[config.mk]
export PLATFORM = ihp-sg13g2
export DESIGN_NAME = mux_rr_arbiter
export DESIGN_NICKNAME = d
export VERILOG_FILES = /design/src/rtl/mux_arb_pkg.sv /design/src/rtl/rr_priority_pick.sv /design/src/rtl/mux_rr_arbiter.sv
export SDC_FILE = /design/constraint.sdc
export NUM_CORES = 1
export LEC_CHECK = 0
export BUFFER_PORTS_ARGS = -buffer_cell sg13g2_buf_2
export CAP_MARGIN = 20
export CORE_MARGIN = 25
export CORE_UTILIZATION = 50
export DETAILED_ROUTE_END_ITERATION = 8
export GPL_TIMING_DRIVEN = 0
export PLACE_DENSITY_LB_ADDON = 0.2
export SKIP_LAST_GASP = 1
export SLEW_MARGIN = 20
export SYNTH_ARGS = -nofsm -noshare
export SYNTH_HDL_FRONTEND = slang
export SYNTH_SLANG_ARGS = --single-unit
[constraint.sdc]
create_clock -name clk -period 3.6 [get_ports clk]
set_clock_uncertainty 0.15 [all_clocks]
set_input_delay 0.18 -clock clk [delete_from_list [all_inputs] [get_ports clk]]
set_output_delay 0.18 -clock clk [all_outputs]
set_load 0.1 [all_outputs]
[src/rtl/mux_arb_pkg.sv]
// Shared constants and types for the round-robin arbiter in front of the
// 32:1 mux tree.
package mux_arb_pkg;

   localparam int unsigned N_REQ = 32;
   localparam int unsigned SEL_W = $clog2(N_REQ);

   typedef enum logic [1:0] {
      IDLE    = 2'd0,
      GRANT   = 2'd1,
      RELEASE = 2'd2
   } arb_state_t;

   typedef logic [SEL_W-1:0] sel_t;
   typedef logic [N_REQ-1:0] req_t;

endpackage

[src/rtl/rr_priority_pick.sv]
// Combinational round-robin search: first set request at or above ptr,
// wrapping from the top index back to zero.
module rr_priority_pick
   import mux_arb_pkg::*;
(
   input  logic [N_REQ-1:0] req,
   input  sel_t             ptr,
   output logic             any,
   output sel_t             idx
);

   localparam logic [SEL_W:0] NReqW = (SEL_W+1)'(N_REQ);

   logic [2*N_REQ-1:0] dbl;
   logic [N_REQ-1:0]   rot;
   sel_t               off;
   logic [SEL_W:0]     sum;

   always_comb begin
      // Rotating right by ptr puts the highest-priority requester at bit 0.
      dbl = {req, req} >> ptr;
      rot = dbl[N_REQ-1:0];
      off = '0;
      for (int i = N_REQ - 1; i >= 0; i--) begin
         if (rot[i]) begin
            off = sel_t'(i);
         end
      end
      sum = {1'b0, ptr} + {1'b0, off};
      if (sum >= NReqW) begin
         sum = sum - NReqW;
      end
      idx = sum[SEL_W-1:0];
      any = |req;
   end

endmodule

[src/rtl/mux_rr_arbiter.sv]
// Round-robin grant controller driving the mux selector; bounded hold time
// and one dead cycle between grants so sel never moves under a live grant.
module mux_rr_arbiter
   import mux_arb_pkg::*;
#(
   parameter int unsigned MAX_HOLD = 16
)
(
   input  logic             clk,
   input  logic             reset,
   input  logic [N_REQ-1:0] req,
   input  logic             done,
   output logic [SEL_W-1:0] sel,
   output logic [N_REQ-1:0] gnt,
   output logic             gnt_valid,
   output logic             timeout,
   output logic             busy
);

   localparam logic [7:0] HoldLast = 8'(MAX_HOLD - 1);
   localparam sel_t       LastIdx  = sel_t'(N_REQ - 1);

   arb_state_t state_q, state_d;
   sel_t       ptr_q, ptr_d;
   sel_t       sel_q, sel_d;
   logic [7:0] hcnt_q, hcnt_d;
   logic       timeout_q, timeout_d;

   logic pick_any;
   sel_t pick_idx;
   logic grant_entry;
   logic hold_end;
   logic withdrawn;

   rr_priority_pick u_pick (
      .req (req),
      .ptr (ptr_q),
      .any (pick_any),
      .idx (pick_idx)
   );

   always_comb begin
      state_d     = state_q;
      ptr_d       = ptr_q;
      sel_d       = sel_q;
      hcnt_d      = hcnt_q;
      timeout_d   = 1'b0;
      grant_entry = 1'b0;
      hold_end    = (hcnt_q == HoldLast);
      withdrawn   = ~req[sel_q];

      unique case (state_q)
         IDLE: begin
            grant_entry = pick_any;
         end
         GRANT: begin
            if (done || withdrawn || hold_end) begin
               state_d   = RELEASE;
               // Forced release only when nothing else already ended the grant.
               timeout_d = hold_end && !done && !withdrawn;
            end else begin
               hcnt_d = hcnt_q + 8'd1;
            end
         end
         RELEASE: begin
            if (pick_any) begin
               grant_entry = 1'b1;
            end else begin
               state_d = IDLE;
            end
         end
         default: begin
            state_d = IDLE;
         end
      endcase

      if (grant_entry) begin
         state_d = GRANT;
         sel_d   = pick_idx;
         ptr_d   = (pick_idx == LastIdx) ? '0 : pick_idx + sel_t'(1);
         hcnt_d  = '0;
      end
   end

   always_ff @(posedge clk) begin
      if (reset) begin
         state_q   <= IDLE;
         ptr_q     <= '0;
         sel_q     <= '0;
         hcnt_q    <= '0;
         timeout_q <= 1'b0;
      end else begin
         state_q   <= state_d;
         ptr_q     <= ptr_d;
         sel_q     <= sel_d;
         hcnt_q    <= hcnt_d;
         timeout_q <= timeout_d;
      end
   end

   always_comb begin
      gnt = '0;
      if (state_q == GRANT) begin
         gnt[sel_q] = 1'b1;
      end
   end

   assign sel       = sel_q;
   assign gnt_valid = (state_q == GRANT);
   assign timeout   = timeout_q;
   assign busy      = (state_q != IDLE);

   a_gnt_onehot : assert property (@(posedge clk) disable iff (reset) $onehot0(gnt));
   a_timeout_rel : assert property (@(posedge clk) disable iff (reset)
      timeout |-> state_q == RELEASE);
   a_hcnt_bound : assert property (@(posedge clk) disable iff (reset)
      32'(hcnt_q) < MAX_HOLD);

endmodule

* After elaboration in Yosys (flattened, before gate mapping)
Cells that the tools add are included.
W data, S select, Z words.
** Cells by class
- Add/subtract/negate cells :: 4
- Equal/unequal tests :: 9
- $lt $le $gt $ge :: 3
- Reduce and logical (&&, ||, !) cells :: 14
- Bitwise gates (word level) :: 4
- Mux-type cells :: 45
- Shift operators :: 1
** Operators by type and width (count)
- $mux W5 :: 34
- $shr A64 B5 Y32 :: 1
- $mux W32 :: 1
- $reduce_or A32 Y1 :: 1
- $add A8 B1 Y8 const B :: 1
- $eq A8 B4 Y1 const B :: 1
- $add A5 B5 Y6 :: 1
- $ge A6 B6 Y1 const B :: 1
- $lt A5 B6 Y1 const B :: 1
- $pmux W2 S3 :: 1
- $reduce_and A3 Y1 :: 2
- $add A5 B1 Y5 const B :: 1
- $bmux W1 S5 :: 1
- $demux W1 S5 :: 1
- $eq A5 B5 Y1 const B :: 1
- $ge A5 B1 Y1 const B :: 1
- $sub A5 B1 Y5 const B :: 1
- $mux W1 :: 4
- $mux W2 :: 2
- $ne A2 B2 Y1 const B :: 2
- $not A1 Y1 :: 4
- $logic_and A1 B1 Y1 :: 3
- $ne A3 B1 Y1 const B :: 1
- $ne A3 B3 Y1 const B :: 1
- 11 further kinds :: 12
** Word-level totals
- Output and inout port bits :: 40
- Bits of input ports :: 35
- Logic and storage cells :: 86
- Register bits :: 21

* Longest topological paths before layout
Gate-level depths: netlist (run 1).
- Depth in word-level cells :: 38
- Mapped depth :: 20
- Depth with buffers taken out :: 13

* Cells and area by module
Synthesis (run 1) repeated with hierarchy kept, for this count alone.
** Second synthesis, totals
- Cell total of the unflattened synthesis :: 681
- Area, all modules :: 11949.1 um^2
** Modules (own cells, without submodules)
- rr_priority_pick :: sequential area each 0.0 um^2, area an instance 8919.1 um^2, instances 1, cells an instance 467
- mux_rr_arbiter :: sequential area each 1028.8 um^2, area an instance 3030.0 um^2, instances 1, cells an instance 214

* Worst setup path before layout (run 1)
Ideal clock, no wire load.
- Path kind :: reg-to-reg
- Start :: reg ptr_q[3]
- End :: reg ptr_q[4]
- Clock period less this slack :: 2.549 ns
- Arrival :: 2.274 ns
- Library setup time :: 0.125 ns
- Data required time :: 3.325 ns
- Path slack :: 1.051 ns
- Path buffers :: 4
- Cell stages (with the launch flop) :: 18
- Cells stage by stage :: dfrbpq_1 > buf_8 > buf_16 > mux2_2 > mux4_1 > mux2_1 > a221oi_1 > nand4_1 > a21o_1 > a221oi_1 > a21o_1 > buf_8 > and2_2 > a221oi_1 > buf_4 > nor4_1 > nor4_2 > a21oi_2
** On the way
- Longest elaborated chain between the ends :: 38
- Elaborated cells on any way between the ends :: 40
- Those cells by class :: add/sub: 3; order compare: 1; eq/ne: 1; shift: 1; mux: 34
** Ends and longest elaborated chain
- start: declaration :: RTL line mux_rr_arbiter.sv:24 : sel_t ptr_q, ptr_d;
- start signal: assignment :: RTL line mux_rr_arbiter.sv:94 : ptr_q <= ptr_d;
- $shr A64 B5 Y32 :: RTL line rr_priority_pick.sv:21 : dbl = {req, req} >> ptr;
- $mux W5 (32 in series) :: RTL line rr_priority_pick.sv:25 : if (rot[i]) begin
- $add A5 B5 Y6 (*) :: RTL line rr_priority_pick.sv:29 : sum = {1'b0, ptr} + {1'b0, off};
- $sub A5 B1 Y5 or $ge A6 B6 Y1 (tied branches) :: RTL line rr_priority_pick.sv:31, rr_priority_pick.sv:30
- $mux W5 (*) :: RTL line rr_priority_pick.sv:30 : if (sum >= NReqW) begin
- $add A5 B1 Y5 or $eq A5 B5 Y1 (tied branches) :: RTL line mux_rr_arbiter.sv:80 : ptr_d = (pick_idx == LastIdx) ? '0 : pick_idx + sel_t'(1);
- $mux W5 (*) :: RTL line mux_rr_arbiter.sv:80
Mark *: on every way between the ends. The rest lies on a longest branch, timed or not.
A chain may end at the register's enable or synchronous reset.

* Worst setup path after layout (run 1)
- Start :: reg ptr_q[3]
- End :: reg ptr_q[3]
The elaborated chain is that of the path after synthesis.

==> results.sh, run 1 <==
export IMPL_critical_path_max_fanout=8
export IMPL_synthesis_instances=663
export IMPL_slew_violations=0
export IMPL_synth_lib_cells_used_distinct=39
export IMPL_critPathKind="reg2reg"
export IMPL_cts_sinks=21
export IMPL_slowest_delay_ns=0.33
export IMPL_yosysTopAreaCellShare_pct=22.5
export IMPL_die_height_um=188
export IMPL_routedWlPerCell_um=35.2
export IMPL_syn2layout_area_growth_pct=10.4
export IMPL_finalSetupTns_ns=0
export IMPL_cp_arrival_ns=3.37
export IMPL_p_per_area_nw_per_um2=276
export IMPL_cts_tree="done"
export IMPL_crit_required_ns=3.52
export IMPL_nWellTaps=0
export IMPL_die_w_um=188
export IMPL_cp_end_kind="flip-flop"
export IMPL_muxShareOfSynthArea_pct=35.0
export IMPL_fillCellCount=1041
export IMPL_clk_path_buf_depth=2
export IMPL_synth_xor_area_share_pct=3.21
export IMPL_via_per_inst=7.64
export IMPL_antenna_found_initial=0
export IMPL_leakage_nw=572
export IMPL_min_period_over_period_pct=95.9
export IMPL_start_kind="flip-flop"
export IMPL_yosysMostFrequentCell="nor2_1"
export IMPL_tightest_slew_ns=0.354
export IMPL_wl_um=27300
export IMPL_portBuffers=42
export IMPL_syn_area_um2=9480
export IMPL_max_cap_violations=0
export IMPL_finish_utilization_pct=56.1
export IMPL_placed_cells=763
export IMPL_antenna_cells=0
export IMPL_status="complete, no violations"
export IMPL_grt_util_all_layers_pct=9.95
export IMPL_hp_class="in2reg"
export IMPL_synth_flop_cell="dfrbpq_1"
export IMPL_cp_slowest_cell="mux4_1"
export IMPL_grt_pass1_wl_um=41400
export IMPL_gp_congestion=0.591
export IMPL_synth_common_cells="nor2_1, mux2_1, mux4_1"
export IMPL_postCtsHoldBufs=0
export IMPL_synth_comb_area_leader="multiplexers"
export IMPL_placed_area_um2=10300
export IMPL_initial_core_util_pct=50.8
export IMPL_instances_no_fill=775
export IMPL_clk_pin_slew_ns=0.04
export IMPL_synth_top_area_cell="mux4_1"
export IMPL_fmax_mhz=290
export IMPL_dp_hpwl_um=22500
export IMPL_postRouteAntennaNets=0
export IMPL_grt_remaining_overflow=0
export IMPL_nets=809
export IMPL_grt_max_degree=9
export IMPL_pin_count=75
export IMPL_cts_htree_levels=2
export IMPL_synth_avg_cell_area_um2=14.3
export IMPL_first_pass_iters=5
export IMPL_clkLatencyLatePin_ns=0.19
export IMPL_relSlewSlack_pct=85.9
export IMPL_row_count=36
export IMPL_worstPathCellList="buf_8 > buf_16 > buf_2 > buf_8 > buf_1 > mux4_1 > mux2_1 > a22oi_1 > nand2_1 > or3_1 > a221oi_1 > nand3_1 > buf_4 > a21o_1 > buf_8 > and2_2 > a221oi_1 > buf_4 > xnor2_1 > or3_1 > a21oi_2"
export IMPL_layout_drive_gt1_share_pct=15.0
export IMPL_drv_fanout=0
export IMPL_drc_errors=0
export IMPL_ys_seq_elements=21
export IMPL_synth_compound_area_share_pct=11.0
export IMPL_vias=5924
export IMPL_core_area_um2=18700
export IMPL_crit_top_cell="buf_8"
export IMPL_synth_simple_area_share_pct=28.6
export IMPL_drt_iter0_markers=569
export IMPL_layout_min_cycle_time_ns=3.45
export IMPL_ctsRootBufferMaster="buf_4"
export IMPL_die_area_um2=35200
export IMPL_design_area_um2=10500
export IMPL_finalSetupViolations=0
export IMPL_hold_violations=0
export IMPL_ys_seq_area_share_pct=10.8
export IMPL_grt_pass1_vias=5801
export IMPL_synth_area_top_cells="mux4_1, mux2_1, dfrbpq_1"
export IMPL_yosys_warnings=1
export IMPL_ir_drop_mv=2.94
export IMPL_cts_made_buffers=5
cell type report:
class	instances	area, µm²	share of cell area (%)
multi-input combinational	533	7420	70.9
sequential	21	1030	9.82
buffer	88	943	9.01
timing repair buffer	84	719	6.86
tie	21	152	1.46
inverter	20	120	1.14
clock buffer	5	72.6	0.693
clock inverter	3	16.3	0.156
routing by layer:
| metal | global-route usage, % | routed length [µm] | share of wire (%) | vias up |
|---|---|---|---|---|
| Metal1 | - | - | - | 2716 |
| Metal4 | 0.771 | 2420 | 8.9 | 15 |
| Metal2 | 23.7 | 12100 | 44 | 2806 |
| Metal3 | 16.2 | 12600 | 46 | 387 |
| Metal5 | 0 | 100 | 0.37 | - |
final timing paths:
check | from | end | slack [ns] | depth (start not counted)
max | ptr_q[3] | ptr_q[3] | 0.15 | 21
min | done | timeout | 0.04 | 3
max reg2reg | ptr_q[3] | ptr_q[3] | 0.15 | 21
min reg2reg | hcnt_q[7] | hcnt_q[7] | 0.19 | 2
placed cells by master, fill, tap and decap left out, drive strengths merged:
cell    count
nand4      15
xor2        7
tiehi      21
mux4       56
or3         7
nand2b     30
and4        7
mux2       65
nor4       24
or2         6
a22oi      32
a21o       10
xnor2      14
inv        23
nand2      46
a21oi      19
nand3      16
nor3       10
nor2       84
and3        9
or4         4
dfrbpq     21
and2       17
buf       177
nand3b      7
a221oi     16
nor2b      16
o21ai      16
kinds of logic (layout without fill, tap and decap cells):
kind of cell	count (synthesis)	after routing
simple gates	298	298
mux	121	121
buf+inv	108	200
xor+xnor	21	21
compound gates	93	93
other cells	1	21
flops	21	21
sequential cells by signal, summed over array words and instances, names as in the netlist:
name / count
hcnt_q: 8
ptr_q: 5
sel: 5
state_q: 2
timeout: 1
critical path, delay by kind of cell, from the launching register on:
family	cells	cell delay, ns
XOR/XNOR	1	0.10
flip-flops	1	0.20
AND/OR/NAND/NOR	5	0.69
multiplexers	2	0.54
buffers and inverters	8	1.06
AO/OA/AOI/OAI	5	0.59
per-stage QoR:
| stage | worst slack (ns) | total power, W | hold slack, ns |
|---|---|---|---|
| 6_report | 0.149 | 0.00289 | 0.0448 |
| 5_1_grt | -0.000579 | 0.00306 | 0.0424 |
| 4_1_cts | 0.000656 | 0.00282 | 0.0363 |
| 3_5_place_dp | -0.247 | 0.00270 | 0.185 |
| 3_3_place_gp | 0.618 | 0.00260 | 0.172 |
| 2_1_floorplan | 1.05 | 0.00220 | 0.158 |
power breakdown:
part           internal, W  switching (W)
logic              0.00112        0.00130
clock network    0.0000537      0.0000536
registers         0.000363     0.00000899
timing repair:
item	CTS	global route
setup buffers	0	4
hold endpoints to repair	0	0
pin swaps	0	7
gates resized for setup	3	12
endpoints found under the setup margin	6	8
No activity file was read; power rests on OpenSTA's default activity.
==> run 2: changes to the inputs <==
--- a/config.mk
+++ b/config.mk
@@ -10,7 +10,6 @@
 export CORE_MARGIN = 25
 export CORE_UTILIZATION = 50
 export DETAILED_ROUTE_END_ITERATION = 8
-export GPL_TIMING_DRIVEN = 0
 export PLACE_DENSITY_LB_ADDON = 0.2
 export SKIP_LAST_GASP = 1
 export SLEW_MARGIN = 20
==> constraint.sdc (replaced) <==
create_clock -name clk -period 3.6 [get_ports clk]
set_clock_uncertainty 0.15 [all_clocks]
set_input_delay 0.18 -clock clk [delete_from_list [all_inputs] [get_ports clk]]
set_output_delay 0.18 -clock clk [all_outputs]
set_load 0.05 [all_outputs]
==> run 2 against run 1 <==
Against the previous run: register-to-register slack gained 0.06 ns; sequential power grew 8.1%; cell count shrank 5.2%; worst setup slack gained 0.061 ns; power shrank 8.9%; routed wire length shrank 8.5%; combinational power shrank 12%; largest power group unchanged.
==> results.sh, run 2 (synthesis results as in run 1) <==
export IMPL_status="complete, no violations"
export IMPL_portBuffers=74
export IMPL_final_common_cell="nor2_1"
export IMPL_worstSetupEndpoint="ptr_q[3]"
export IMPL_grt_remaining_overflow=0
export IMPL_gp_congestion=0.584
export IMPL_dp_hpwl_um=20500
export IMPL_row_count=36
export IMPL_max_cap_violations=0
export IMPL_postCtsHoldBufs=1
export IMPL_vias=5558
export IMPL_nWellTaps=0
export IMPL_finalSetupViolations=0
export IMPL_drt_iter0_markers=471
export IMPL_p_per_area_nw_per_um2=266
export IMPL_r2r_slack_ns=0.21
export IMPL_hp_class="in2reg"
export IMPL_swShare_pct=46.7
export IMPL_pwr_share_clk_pct=4.1
export IMPL_metal4_length_um=1170
export IMPL_core_area_um2=18700
export IMPL_drt_metal2_wl_um=11800
export IMPL_nets=769
export IMPL_reg2regPathDepth=15
export IMPL_antenna_found_initial=0
export IMPL_pwr_share_seq_pct=15.3
export IMPL_initial_core_util_pct=50.8
export IMPL_routedWlPerCell_um=34.0
export IMPL_clk_path_buf_depth=2
export IMPL_top_register="hcnt_q"
export IMPL_layout_min_cycle_time_ns=3.39
export IMPL_critPathKind="reg2reg"
export IMPL_cp_arrival_ns=3.31
export IMPL_cts_tree="done"
export IMPL_pwr_share_comb_pct=80.7
export IMPL_start_kind="flip-flop"
export IMPL_via_per_inst=7.56
export IMPL_finish_utilization_pct=53.1
export IMPL_finalSetupTns_ns=0
export IMPL_relSlewSlack_pct=82.6
export IMPL_r2r_start="ptr_q[3]"
export IMPL_cts_made_buffers=5
export IMPL_critical_path_max_fanout=8
export IMPL_die_w_um=188
export IMPL_internal_power_w=0.00140
export IMPL_slew_violations=0
export IMPL_clkLatencyLatePin_ns=0.19
export IMPL_die_area_um2=35200
export IMPL_postRouteAntennaNets=0
export IMPL_grt_pass1_wl_um=38000
export IMPL_clk_pin_slew_ns=0.04
export IMPL_fmax_mhz=295
export IMPL_cts_setup_buffers=0
export IMPL_layout_drive_gt1_share_pct=14.3
export IMPL_grt_max_degree=9
export IMPL_cts_sinks=21
export IMPL_drc_errors=0
export IMPL_ctsRootBufferMaster="buf_4"
export IMPL_routed_wl_metal3_um=12000
export IMPL_regToRegEndpoint="ptr_q[3]"
export IMPL_highest_signal_layer="Metal5"
export IMPL_min_period_over_period_pct=94.2
export IMPL_pin_count=75
export IMPL_drv_fanout=0
export IMPL_first_pass_iters=4
export IMPL_final_cell_mix="nor2_1, buf_2, mux2_1"
export IMPL_rsz0062_at_grt="false"
export IMPL_ir_drop_mv=3.03
export IMPL_largest_register_ffs=8
export IMPL_leakage_nw=591
export IMPL_hold_violations=0
export IMPL_cts_htree_levels=2
export IMPL_grt_util_all_layers_pct=9.07
export IMPL_cp_end_kind="flip-flop"
export IMPL_wl_um=25000
export IMPL_tightest_slew_ns=0.435
export IMPL_syn2layout_area_growth_pct=4.59
export IMPL_antenna_cells=0
export IMPL_die_height_um=188
export IMPL_crit_start="ptr_q[3]"
export IMPL_crit_required_ns=3.52
export IMPL_ctsResizeCount=0
export IMPL_grt_pass1_vias=5466
export IMPL_fillCellCount=1099
export IMPL_p_switching_w=0.00123
run 2: metrics by stage:
stage	instances	setup slack [ns]	power [W]	instance area, µm²	hold WS [ns]
after global placement	726	0.418	0.00245	9810	0.175
after floorplan	683	1.05	0.00215	9630	0.158
after detailed placement	726	0.350	0.00248	9810	0.175
after global routing	735	0.00314	0.00280	9920	0.0472
after CTS	735	0.307	0.00259	9920	0.0453
final	735	0.209	0.00264	9920	0.0535
run 2: routing by layer:
| layer | vias up | GRT usage [%] |
|---|---|---|
| Metal5 | - | 0 |
| Metal1 | 2630 | - |
| Metal2 | 2683 | 21.5 |
| Metal3 | 239 | 15.4 |
| Metal4 | 6 | 0 |
run 2: power by group through the flow:
stage               sequential, W  clock [W]  combinational [W]
floorplan                0.000396          0            0.00176
global placement         0.000405          0            0.00204
detailed placement       0.000406          0            0.00207
CTS                      0.000402   0.000111            0.00208
global route             0.000407   0.000120            0.00227
finish                   0.000402   0.000107            0.00213
run 2: how the worst min path moves through the flow:
stage	endpoint	startpoint	cells past startpoint
floorplan	hcnt_q[3]	hcnt_q[3]	2
global placement	hcnt_q[3]	hcnt_q[3]	2
detailed placement	hcnt_q[7]	hcnt_q[7]	2
CTS	timeout	done	3
global route	timeout	done	3
finish	timeout	done	3
run 2: final cells by class:
class | instances | area (µm²) | area share, %
clock buffer | 5 | 72.6 | 0.732
clock inverter | 3 | 16.3 | 0.165
inverter | 20 | 120 | 1.21
multi-input combinational | 533 | 7380 | 74.4
sequential | 21 | 1030 | 10.4
tie | 21 | 152 | 1.54
timing repair buffer | 132 | 1140 | 11.5
run 2: worst max-delay path: stages (launching register included):
cell and delay (ns):
dfrbpq_1 0.24, buf_1 0.20, buf_1 0.28, mux4_1 0.37, mux2_1 0.18, a22oi_1 0.10, and2_1 0.15, nand4_1 0.19
nor4_1 0.23, a221oi_1 0.17, nor2_2 0.16, a21oi_1 0.06, a221oi_1 0.38, xnor2_1 0.18, or3_1 0.16, a21oi_2 0.07
==> run 3: changes to the inputs <==
--- a/config.mk
+++ b/config.mk
@@ -11,6 +11,7 @@
 export CORE_UTILIZATION = 50
 export DETAILED_ROUTE_END_ITERATION = 8
 export PLACE_DENSITY_LB_ADDON = 0.2
+export RECOVER_POWER = 100
 export SKIP_LAST_GASP = 1
 export SLEW_MARGIN = 20
 export SYNTH_ARGS = -nofsm -noshare
==> constraint.sdc (replaced) <==
create_clock -name clk -period 3.6 [get_ports clk]
set_clock_uncertainty 0.15 [all_clocks]
set_input_delay 0.72 -clock clk [delete_from_list [all_inputs] [get_ports clk]]
set_output_delay 0.72 -clock clk [all_outputs]
set_load 0.05 [all_outputs]
==> run 3 against run 2 <==
Against the previous run: die area is the same; sequential share of layout area rose by 0.096 points; clock power barely moved; critical endpoint unchanged; largest cell class unchanged.
==> results.sh, run 3 (synthesis results as in run 1) <==
export IMPL_status="complete, no violations"
export IMPL_grt_util_all_layers_pct=9.07
export IMPL_internal_power_w=0.00140
export IMPL_crit_start="ptr_q[4]"
export IMPL_instances_no_fill=738
export IMPL_worstPathCellList="buf_1 > buf_1 > mux4_1 > mux2_1 > mux4_1 > nor4_1 > o21ai_1 > a221oi_1 > a221oi_1 > buf_1 > nor2_2 > a21oi_1 > a221oi_1 > buf_2 > xnor2_1 > or3_1 > a21oi_2"
export IMPL_initial_core_util_pct=50.8
export IMPL_antenna_found_initial=0
export IMPL_pwr_share_comb_pct=80.9
export IMPL_reg2regPathDepth=17
export IMPL_regToRegEndpoint="ptr_q[3]"
export IMPL_rsz0062_at_grt="false"
export IMPL_finalSetupTns_ns=0
export IMPL_postRouteAntennaNets=0
export IMPL_cts_sinks=21
export IMPL_cts_htree_levels=2
export IMPL_die_area_um2=35200
export IMPL_p_switching_w=0.00125
export IMPL_min_period_over_period_pct=94.0
export IMPL_pin_count=75
export IMPL_fmax_mhz=295
export IMPL_critical_path_max_fanout=7
export IMPL_dp_hpwl_um=20800
export IMPL_drv_fanout=0
export IMPL_critPathKind="reg2reg"
export IMPL_grt_max_degree=9
export IMPL_finalSetupViolations=0
export IMPL_fin_ws_ns=0.215
export IMPL_clk_pin_slew_ns=0.04
export IMPL_die_height_um=188
export IMPL_clk_path_buf_depth=2
export IMPL_core_area_um2=18700
export IMPL_relSlewSlack_pct=83.5
export IMPL_cp_end_kind="flip-flop"
export IMPL_crit_required_ns=3.51
export IMPL_postCtsHoldBufs=0
export IMPL_swShare_pct=47.1
export IMPL_hold_violations=0
export IMPL_final_cell_mix="buf_1, nor2_1, mux2_1"
export IMPL_drc_errors=0
export IMPL_wl_um=25200
export IMPL_hp_class="reg2reg"
export IMPL_worstSetupEndpoint="ptr_q[3]"
export IMPL_dpl_worst_slack_ns=0.0822
export IMPL_drt_iter0_markers=466
export IMPL_nWellTaps=0
export IMPL_first_pass_iters=5
export IMPL_clkLatencyLatePin_ns=0.19
export IMPL_row_count=36
export IMPL_ctsRootBufferMaster="buf_4"
export IMPL_gp_congestion=0.586
export IMPL_max_cap_violations=0
export IMPL_largest_register_ffs=8
export IMPL_leakage_nw=590
export IMPL_cts_made_buffers=5
export IMPL_cp_arrival_ns=3.30
export IMPL_r2r_start="ptr_q[4]"
export IMPL_multiInputGateArea_um2=7380
export IMPL_via_per_inst=7.54
export IMPL_cts_tree="done"
export IMPL_layout_min_cycle_time_ns=3.38
export IMPL_routedWlPerCell_um=34.2
export IMPL_holdWs_ns=0.185
export IMPL_fillCellCount=1116
export IMPL_placed_cells=727
export IMPL_grt_pass1_vias=5465
export IMPL_die_w_um=188
export IMPL_top_register="hcnt_q"
export IMPL_r2r_slack_ns=0.22
export IMPL_regArea_um2=1030
export IMPL_syn2layout_area_growth_pct=3.63
export IMPL_power_w=0.00265
export IMPL_ir_drop_mv=2.77
export IMPL_cp_slowest_cell="mux4_1"
export IMPL_slowest_delay_ns=0.33
export IMPL_vias=5565
export IMPL_slew_violations=0
export IMPL_final_common_cell="buf_1"
export IMPL_pwr_share_clk_pct=4.1
export IMPL_portBuffers=74
export IMPL_grt_remaining_overflow=0
export IMPL_layout_drive_gt1_share_pct=8.67
export IMPL_pwr_share_seq_pct=15.0
export IMPL_tightest_slew_ns=0.414
export IMPL_grt_pass1_wl_um=38200
export IMPL_p_per_area_nw_per_um2=269
export IMPL_start_kind="flip-flop"
export IMPL_antenna_cells=0
export IMPL_nets=772
-- run 3: cell count changes in the layout (fill, tap and decap cells not counted) --
cell,change
dlygate4sd3_1,-1
buf_8,-2
buf_2,-39
buf_1,+45
-- run 3: what timing repair did --
action,in CTS,in global routing
setup buffers,0,3
resized for setup,0,0
endpoints found under the setup margin,0,2
-- run 3: worst max-delay path: cells and delay by family (launching register included) --
kind	cells	cell delay, ns
buffers and inverters	4	0.72
XOR/XNOR	1	0.10
multiplexers	3	0.76
AO/OA/AOI/OAI	6	0.82
flip-flops	1	0.29
AND/OR/NAND/NOR	3	0.41
-- run 3: power by group through the flow --
| stage | clock (W) | combinational, W | sequential [W] |
|---|---|---|---|
| 2_1_floorplan | 0 | 0.00176 | 0.000396 |
| 3_3_place_gp | 0 | 0.00206 | 0.000399 |
| 3_5_place_dp | 0 | 0.00209 | 0.000401 |
| 4_1_cts | 0.000111 | 0.00209 | 0.000397 |
| 5_1_grt | 0.000120 | 0.00229 | 0.000401 |
| 6_report | 0.000109 | 0.00214 | 0.000396 |
-- run 3: stage by stage --
step	cell area, µm²	util, %
floorplan	9630	-
global placement	9790	52.4
detailed placement	9790	52.4
CTS	9880	52.9
global route	9830	52.6
finish	9830	52.6
-- run 3: layout make-up --
cell class / count / share of cell area, %
multi-input combinational: 533 / 75.1
clock inverter: 3 / 0.166
tie: 21 / 1.55
sequential: 21 / 10.5
inverter: 20 / 1.22
clock buffer: 5 / 0.738
timing repair buffer: 135 / 10.7
-- run 3: layer usage --
metal / track usage [%] / wire length [µm] / vias to the layer above
Metal1: - / - / 2634
Metal2: 21.5 / 11700 / 2682
Metal3: 15.2 / 12200 / 240
Metal4: 0.311 / 1330 / 9
Metal5: 0 / 34 / -
-- run 3: worst min path at each step --
| stage | start | end | slack [ns] | cells after the start |
|---|---|---|---|---|
| 6_report | hcnt_q[4] | hcnt_q[4] | 0.19 | 2 |
| 5_1_grt | hcnt_q[4] | hcnt_q[4] | 0.21 | 2 |
| 4_1_cts | hcnt_q[4] | hcnt_q[4] | 0.19 | 2 |
| 3_5_place_dp | hcnt_q[4] | hcnt_q[4] | 0.18 | 2 |
| 3_3_place_gp | hcnt_q[3] | hcnt_q[3] | 0.17 | 2 |
| 2_1_floorplan | hcnt_q[3] | hcnt_q[3] | 0.16 | 2 |
